## config.mk

```make
export PLATFORM = asap7
export DESIGN_NAME = mem_stage_flat
export DESIGN_NICKNAME = d
export VERILOG_FILES = /design/src/rtl/mem_stage_if.sv /design/src/rtl/mem_stage.sv /design/src/flat_wrapper.sv
export SDC_FILE = /design/constraint.sdc
export NUM_CORES = 1
export LEC_CHECK = 0
export BUFFER_PORTS_ARGS = -buffer_cell BUFx2_ASAP7_75t_R
export CORE_ASPECT_RATIO = 1.75
export CORE_MARGIN = 1
export CORE_UTILIZATION = 55
export CORNER = BC
export DETAILED_ROUTE_END_ITERATION = 6
export HOLD_SLACK_MARGIN = 15.0
export PLACE_DENSITY = 0.88
export SETUP_SLACK_MARGIN = 2.0
export SKIP_LAST_GASP = 1
export SLEW_MARGIN = 10
export SYNTH_ARGS = -nofsm -noshare
export SYNTH_HDL_FRONTEND = slang
export SYNTH_SLANG_ARGS = --single-unit
```

## constraint.sdc

```tcl
# times in ps, capacitances in fF
create_clock -name clk -period 240 [get_ports clk]
set_input_delay 24 -clock clk [delete_from_list [all_inputs] [get_ports clk]]
set_output_delay 24 -clock clk [all_outputs]
set_load 1 [all_outputs]
```

## src/rtl/mem_stage_if.sv

```systemverilog
// rv32i_types: shared pipeline types for the rv32i datapath.
//   rv32i_control_word - per-instruction control/data word carried between
//                        pipeline latches.
// mem_stage_if: data-memory bus between the MEM stage and data memory.
//   data_mem_read    - read request
//   data_mem_write   - write request
//   data_mem_address - word-aligned byte address
//   data_mem_wdata   - lane-aligned store data
//   data_mem_mbe     - write byte enables (0 during reads)
//   data_mem_rdata   - read data, valid with data_mem_resp
//   data_mem_resp    - single-cycle completion pulse
//   modport master: MEM stage side; modport slave: memory side.
package rv32i_types;

    typedef struct packed {
        logic [31:0] pc;
        logic [31:0] instruction;
        logic [4:0]  rd;
        logic [31:0] alu_out;
        logic [31:0] rs2_data;
        logic        load_regfile;
        logic        data_mem_read;
        logic        data_mem_write;
        logic [31:0] data_memory_rdata;
        logic [3:0]  rmask;
        logic [3:0]  wmask;
    } rv32i_control_word;

endpackage

interface mem_stage_if;

    logic        data_mem_read;
    logic        data_mem_write;
    logic [31:0] data_mem_address;
    logic [31:0] data_mem_wdata;
    logic [3:0]  data_mem_mbe;
    logic [31:0] data_mem_rdata;
    logic        data_mem_resp;

    modport master (
        output data_mem_read, data_mem_write, data_mem_address,
               data_mem_wdata, data_mem_mbe,
        input  data_mem_rdata, data_mem_resp
    );

    modport slave (
        input  data_mem_read, data_mem_write, data_mem_address,
               data_mem_wdata, data_mem_mbe,
        output data_mem_rdata, data_mem_resp
    );

endinterface

```

## src/rtl/mem_stage.sv

```systemverilog
// mem_stage: memory-access stage of the 5-stage rv32i pipeline.
// Takes the EX/MEM control word, performs at most one data-memory
// transaction per instruction through a read/write/resp handshake,
// aligns store data, extracts and extends load data, and registers the
// finished control word into the MEM/WB latch.
// Ports:
//   clk          - rising-edge clock
//   rst          - asynchronous active-low reset
//   ex_mem_cw    - instruction from the EX/MEM latch
//   ex_mem_valid - ex_mem_cw is a real instruction
//   mem_stall    - hold upstream stages and EX/MEM this cycle
//   dmem         - data-memory bus (master side)
//   mem_wb_cw    - registered MEM/WB control word
//   mem_wb_valid - mem_wb_cw is a real instruction
//   misalign     - one-cycle pulse for a suppressed misaligned access
module mem_stage
    import rv32i_types::*;
(
    input  logic              clk,
    input  logic              rst,
    input  rv32i_control_word ex_mem_cw,
    input  logic              ex_mem_valid,
    output logic              mem_stall,
    mem_stage_if.master       dmem,
    output rv32i_control_word mem_wb_cw,
    output logic              mem_wb_valid,
    output logic              misalign
);

    typedef enum logic {IDLE, BUSY} state_t;

    state_t state, state_next;

    // Request registers, captured when an aligned memory op is accepted.
    logic [31:0]       req_addr;
    logic [31:0]       req_wdata;
    logic [3:0]        req_mbe;
    logic              req_read;
    logic              req_write;
    rv32i_control_word req_cw;

    // Decode of the incoming instruction.
    logic [2:0]  funct3;
    logic [1:0]  off;
    logic        mem_op;
    logic        bad_align;
    logic [3:0]  lane_mask;
    logic [31:0] store_data;

    always_comb begin
        funct3 = ex_mem_cw.instruction[14:12];
        off    = ex_mem_cw.alu_out[1:0];
        mem_op = ex_mem_valid &&
                 (ex_mem_cw.data_mem_read || ex_mem_cw.data_mem_write);

        // funct3[1:0]: 00 byte, 01 half, 1x word
        bad_align = ((funct3[1:0] == 2'b01) && off[0]) ||
                    (funct3[1] && (off != 2'b00));

        case (funct3[1:0])
            2'b00: begin
                lane_mask  = 4'b0001 << off;
                store_data = {4{ex_mem_cw.rs2_data[7:0]}};
            end
            2'b01: begin
                lane_mask  = 4'b0011 << off;
                store_data = {2{ex_mem_cw.rs2_data[15:0]}};
            end
            default: begin
                lane_mask  = 4'b1111;
                store_data = ex_mem_cw.rs2_data;
            end
        endcase
    end

    // Load extraction from the latched request.
    logic [1:0]  r_off;
    logic [31:0] r_shift;
    logic [7:0]  r_byte;
    logic [15:0] r_half;
    logic [31:0] load_data;

    always_comb begin
        r_off   = req_cw.alu_out[1:0];
        r_shift = dmem.data_mem_rdata >> {r_off, 3'b000};
        r_byte  = r_shift[7:0];
        r_half  = r_off[1] ? dmem.data_mem_rdata[31:16]
                           : dmem.data_mem_rdata[15:0];
        case (req_cw.instruction[14:12])
            3'b000:  load_data = {{24{r_byte[7]}}, r_byte};
            3'b001:  load_data = {{16{r_half[15]}}, r_half};
            3'b100:  load_data = {24'd0, r_byte};
            3'b101:  load_data = {16'd0, r_half};
            default: load_data = dmem.data_mem_rdata;
        endcase
    end

    // Next-state, stall and MEM/WB next values.
    rv32i_control_word wb_cw_next;
    logic              wb_valid_next;
    logic              misalign_next;
    logic              accept;

    always_comb begin
        state_next       = state;
        mem_stall        = 1'b0;
        accept           = 1'b0;
        misalign_next    = 1'b0;
        wb_cw_next       = ex_mem_cw;
        wb_cw_next.rmask = '0;
        wb_cw_next.wmask = '0;
        wb_valid_next    = ex_mem_valid;

        case (state)
            IDLE: begin
                if (mem_op) begin
                    if (bad_align) begin
                        wb_cw_next.load_regfile   = 1'b0;
                        wb_cw_next.data_mem_read  = 1'b0;
                        wb_cw_next.data_mem_write = 1'b0;
                        misalign_next             = 1'b1;
                    end else begin
                        accept        = 1'b1;
                        mem_stall     = 1'b1;
                        wb_cw_next    = '0;
                        wb_valid_next = 1'b0;
                        state_next    = BUSY;
                    end
                end
            end
            BUSY: begin
                if (dmem.data_mem_resp) begin
                    wb_cw_next    = req_cw;
                    wb_valid_next = 1'b1;
                    if (req_read)
                        wb_cw_next.data_memory_rdata = load_data;
                    state_next = IDLE;
                end else begin
                    mem_stall     = 1'b1;
                    wb_cw_next    = '0;
                    wb_valid_next = 1'b0;
                end
            end
            default: state_next = IDLE;
        endcase
    end

    always_ff @(posedge clk or negedge rst) begin
        if (!rst)
            state <= IDLE;
        else
            state <= state_next;
    end

    always_ff @(posedge clk or negedge rst) begin
        if (!rst) begin
            req_addr  <= '0;
            req_wdata <= '0;
            req_mbe   <= '0;
            req_read  <= 1'b0;
            req_write <= 1'b0;
            req_cw    <= '0;
        end else if (accept) begin
            req_addr     <= {ex_mem_cw.alu_out[31:2], 2'b00};
            req_wdata    <= ex_mem_cw.data_mem_write ? store_data : '0;
            req_mbe      <= ex_mem_cw.data_mem_write ? lane_mask : '0;
            req_read     <= ex_mem_cw.data_mem_read;
            req_write    <= ex_mem_cw.data_mem_write;
            req_cw       <= ex_mem_cw;
            req_cw.rmask <= ex_mem_cw.data_mem_read ? lane_mask : '0;
            req_cw.wmask <= ex_mem_cw.data_mem_write ? lane_mask : '0;
        end
    end

    always_ff @(posedge clk or negedge rst) begin
        if (!rst) begin
            mem_wb_cw    <= '0;
            mem_wb_valid <= 1'b0;
            misalign     <= 1'b0;
        end else begin
            mem_wb_cw    <= wb_cw_next;
            mem_wb_valid <= wb_valid_next;
            misalign     <= misalign_next;
        end
    end

    // Requests come only from the latched registers while BUSY.
    always_comb begin
        dmem.data_mem_read    = (state == BUSY) && req_read;
        dmem.data_mem_write   = (state == BUSY) && req_write;
        dmem.data_mem_address = req_addr;
        dmem.data_mem_wdata   = req_wdata;
        dmem.data_mem_mbe     = (state == BUSY) ? req_mbe : '0;
    end

endmodule

```

## src/flat_wrapper.sv

```systemverilog
// flat-port wrapper written by rule: the top's interface ports become plain ports
module mem_stage_flat import rv32i_types::*;
  (clk, rst, ex_mem_cw, ex_mem_valid, mem_stall, mem_wb_cw, mem_wb_valid, misalign, dmem_data_mem_read, dmem_data_mem_write, dmem_data_mem_address, dmem_data_mem_wdata, dmem_data_mem_mbe, dmem_data_mem_rdata, dmem_data_mem_resp);
  mem_stage_if dmem_i ();
  input  logic clk;
  input  logic rst;
  input  rv32i_control_word ex_mem_cw;
  input  logic ex_mem_valid;
  output logic mem_stall;
  output rv32i_control_word mem_wb_cw;
  output logic mem_wb_valid;
  output logic misalign;
  output wire logic [$bits(dmem_i.data_mem_read)-1:0] dmem_data_mem_read;
  output wire logic [$bits(dmem_i.data_mem_write)-1:0] dmem_data_mem_write;
  output wire logic [$bits(dmem_i.data_mem_address)-1:0] dmem_data_mem_address;
  output wire logic [$bits(dmem_i.data_mem_wdata)-1:0] dmem_data_mem_wdata;
  output wire logic [$bits(dmem_i.data_mem_mbe)-1:0] dmem_data_mem_mbe;
  input wire logic [$bits(dmem_i.data_mem_rdata)-1:0] dmem_data_mem_rdata;
  input wire logic [$bits(dmem_i.data_mem_resp)-1:0] dmem_data_mem_resp;
  assign dmem_data_mem_read = dmem_i.data_mem_read;
  assign dmem_data_mem_write = dmem_i.data_mem_write;
  assign dmem_data_mem_address = dmem_i.data_mem_address;
  assign dmem_data_mem_wdata = dmem_i.data_mem_wdata;
  assign dmem_data_mem_mbe = dmem_i.data_mem_mbe;
  assign dmem_i.data_mem_rdata = dmem_data_mem_rdata;
  assign dmem_i.data_mem_resp = dmem_data_mem_resp;
  mem_stage u_core (.clk(clk), .rst(rst), .ex_mem_cw(ex_mem_cw), .ex_mem_valid(ex_mem_valid), .mem_stall(mem_stall), .dmem(dmem_i), .mem_wb_cw(mem_wb_cw), .mem_wb_valid(mem_wb_valid), .misalign(misalign));
endmodule
```

==> implementation parameters <==
Parameter                              Value

Min path
  Number of cells traversed by the worst hold path    7
  Type of the tightest min-delay check    in2reg
  Beginning of the worst hold path    ex_mem_cw[69]
  Hold Path Sink    u_core.dmem.data_mem_wdata[26]

Cells and area
  Final Core Density    81.50%
  Proportion of layout cells with a drive suffix above 1    49.22%
  Number of non-filler instances in the completed layout    approximately 3500
  Area Overhead vs Synth    46.87%
  Filler Cell Count    1241
  Antenna diodes    0
  Number of nets in the finished design    3528

Worst setup path
  Crit path DAT    just over 300 ps
  Critical register-to-register path startpoint    u_core.r_off[0]
  Worst Path Class, Setup    reg2reg
  Largest fanout of any net on the critical path    8
  Critical-path top delay cell    DFFASRHQNx1_ASAP7_75t_R
  Minimum setup slack among reg-to-reg paths    roughly 0.36 ps
  CP Capture Type    flip-flop
  Most common cell on crit path    BUFx2_ASAP7_75t_R
  R2R Path End    u_core.mem_wb_cw[19]
  Cells along the critical path    INVx1 > AO211x2 > OA211x2 > AO221x1 > AO222x2 > BUFx2 > BUFx2
  Kind of launch point of the worst setup path    flip-flop
  Maximum single-stage delay on the critical path    between 50 and 60 ps
  FF-to-FF path depth    7
  Req. time, crit path    between 300 and 400 ps

Logic synthesis
  Portion of the post-synthesis area used by sequential elements    roughly 58%
  Synthesized area per cell    0.1496 µm²
  Main flop type after synthesis    DFFASRHQNx1_ASAP7_75t_R
  Count of yosys warnings during synthesis    1
  Yosys reg bits    slightly below 400
  Netlist Area Pre-Place    approximately 250 µm²
  Count of cell types in the netlist    32
  Number of standard cells after synthesis    about 1700
  Asr flop ratio synth    100.0%

Floorplan
  Die Outline Area    ~560 µm²
  Number of ports placed on the die boundary    about 460
  Die Span Y    approximately 30 µm
  Width of the die    roughly 18 µm
  # rows    105
  Starting density of the core    55.49%
  Area of the core    between 400 and 500 µm²

STA
  TNS Setup    0 ps
  Unrepaired setup endpoints after global routing    no
  Minimum clock period after layout    roughly 240 ps
  Final hold violations    0
  Final critical-path setup slack    ~0.36 ps
  Final worst clock skew    roughly 6.6 ps
  Pins Over Slew Limit    0
  Worst-Margin Slew    approximately 240 ps
  Final setup violating endpoints    0
  Worst max-slew margin expressed relative to the limit    24.94%
  Top achievable clock speed    4.173 GHz
  Final period utilization    between 90% and 100%

Clocking
  Clock network latency to the later pin of the worst-skew pair    between 60 and 70 ps
  Clock tree from TritonCTS    built
  Largest buffer count on any clock path    3
  CTS Buf Count    18
  Sink count of the clock tree    387
  # H-tree levels    1
  Clock slew at reported path FFs    between 20 and 25 ps
  Master cell of the clock root buffer    BUFx8_ASAP7_75t_R

Detailed routing
  Avg Vias per Cell    between 7 and 8
  Remaining antenna violation count after routing    0
  Number of vias in the routed layout    between 20000 and 30000
  Number of DRC violations after detailed routing    0
  WL final    around 10 mm
  DRC marker count from the first detailed-route iteration    ~1100
  Wirelength per Cell    2.842 µm
  Pre-antenna DRT Iters    4

Global route
  Via count of the first global-routing pass    about 21000
  Remaining global-route overflow    0
  Maximum number of pins on one net before global-route repair    about 70
  Wire length of the first global-routing pass    about 12 mm
  Total routing usage reported by global routing    roughly 17%

Placed design
  Port Buffers    450
  Worst Setup Slack post-DPL    about 22 ps
  Placer Congestion    0.5916
  Dpl hpwl    roughly 4.6 mm
  Total instance count after detailed placement    about 2600

Power
  Static leakage    approximately 170 nW
  Power density over the cells    27010 nW/µm²
  Highest ir drop seen on vdd    0.01934 V

Flow run
  Number of maximum-capacitance constraint violations    0

Outcome
  Run status    complete, no violations
[power by group]
group	switching, mW	internal, mW
Combinational	2.27	2.15
Clock	0.884	0.843
Sequential	0.481	3.48
[critical path, delay by kind of cell (launching register included)]
kind                   cells  cell delay (ps)
buffers and inverters      3               57
AOI/OAI and AO/OA          4              116
DFF                        1               59
[cell usage in the layout (no fill, tap or decap), drive strengths merged]
cell,count
AND4,1
DFFASRHQN,387
NAND2,25
OAI21,2
INV,376
NOR2,43
OA211,28
AND2,168
AO22,25
BUF,1386
OR3,3
NOR3,1
OR4,1
OR2,11
AO222,7
AO221,14
AOI21,16
AO211,1
OAI22,16
AND3,4
TIEHI,387
TIELO,2
AO32,147
AO21,251
OA21,24
CKINVDC,2
[routing by layer]
layer / GRT usage, % / vias to the layer above / routed length [µm]
M1: - / 8383 / -
M2: 34.47 / 13180 / 2303
M3: 38.37 / 4196 / 5126
M4: 5.618 / 581 / 1923
M5: 4.424 / 16 / 684
M6: 0 / 4 / 5
M7: 0.06010 / - / 10
[synth_stat cells (22+ instances only)]
cell type / count / area (µm²)
DFFASRHQNx1_ASAP7_75t_R: 387 / 146.7
INVx1_ASAP7_75t_R: 371 / 16.23
AO21x1_ASAP7_75t_R: 250 / 21.87
AND2x2_ASAP7_75t_R: 168 / 14.70
AO32x1_ASAP7_75t_R: 147 / 17.15
BUFx2_ASAP7_75t_R: 124 / 9.040
NOR2x1_ASAP7_75t_R: 43 / 3.762
OA211x2_ASAP7_75t_R: 28 / 3.266
AO22x1_ASAP7_75t_R: 25 / 3.281
OA21x2_ASAP7_75t_R: 24 / 2.449
NAND2x1_ASAP7_75t_R: 22 / 1.925
[area by class of cell]
| type | count | area [µm²] | share of cell area, % |
|---|---|---|---|
| sequential | 387 | 146.7 | 39.19 |
| tap | 210 | 6.124 | 1.636 |
| inverter | 372 | 16.30 | 4.355 |
| tie | 389 | 17.01 | 4.546 |
| clock inverter | 6 | 1.079 | 0.2883 |
| timing repair buffer | 1360 | 101.0 | 26.99 |
| multi-input combinational | 788 | 79.04 | 21.12 |
| clock buffer | 26 | 6.998 | 1.870 |
[logic make-up (layout without fill, tap and decap cells)]
family	after synthesis	in the layout	synth area share (%)
AO/OA/AOI/OAI	531	531	21.99
buffers and inverters	526	1764	11.43
flip-flops	387	387	57.57
other	2	389	0.03433
AND/OR/NAND/NOR	257	257	8.982
[stage by stage]
stage          hold WS [ps]  cell area [µm²]  total power, mW
3_5_place_dp          30.51            303.2            7.363
6_report              14.59            374.3            10.11
4_1_cts              -26.99            350.5            9.490
2_1_floorplan         7.097            271.8            6.405
5_1_grt               13.05            374.3            10.24
3_3_place_gp          26.48            303.2            7.290
[sequential cells by signal (all words and copies together), names as in the netlist]
signal,cells
u_core.dmem.data_mem_wdata,32
u_core.misalign,1
u_core.req_cw,169
u_core.mem_wb_valid,1
u_core.req_mbe,4
u_core.state,1
u_core.r_off,2
u_core.mem_wb_cw,176
u_core.dmem.data_mem_address,1
[worst max-delay path by stage]
| stage | startpoint | endpoint | cells after the start |
|---|---|---|---|
| 2_1_floorplan | u_core.state | u_core.mem_wb_cw[36] | 7 |
| 3_5_place_dp | ex_mem_cw[125] | u_core.dmem.data_mem_wdata[25] | 6 |
| 3_3_place_gp | ex_mem_cw[125] | u_core.dmem.data_mem_wdata[25] | 6 |
| 6_report | u_core.r_off[0] | u_core.mem_wb_cw[19] | 7 |
| 4_1_cts | u_core.state | mem_stall | 4 |
| 5_1_grt | u_core.r_off[0] | u_core.mem_wb_cw[19] | 7 |
[timing repair]
item / 4_1_cts / 5_1_grt
gates cloned: 0 / 1
gates resized for setup: 2 / 2
hold endpoints to repair: 688 / 351
setup buffers: 1 / 2
setup endpoints to repair: 1 / 1
hold buffers: 536 / 322
Power figures use the tool's default switching activity.
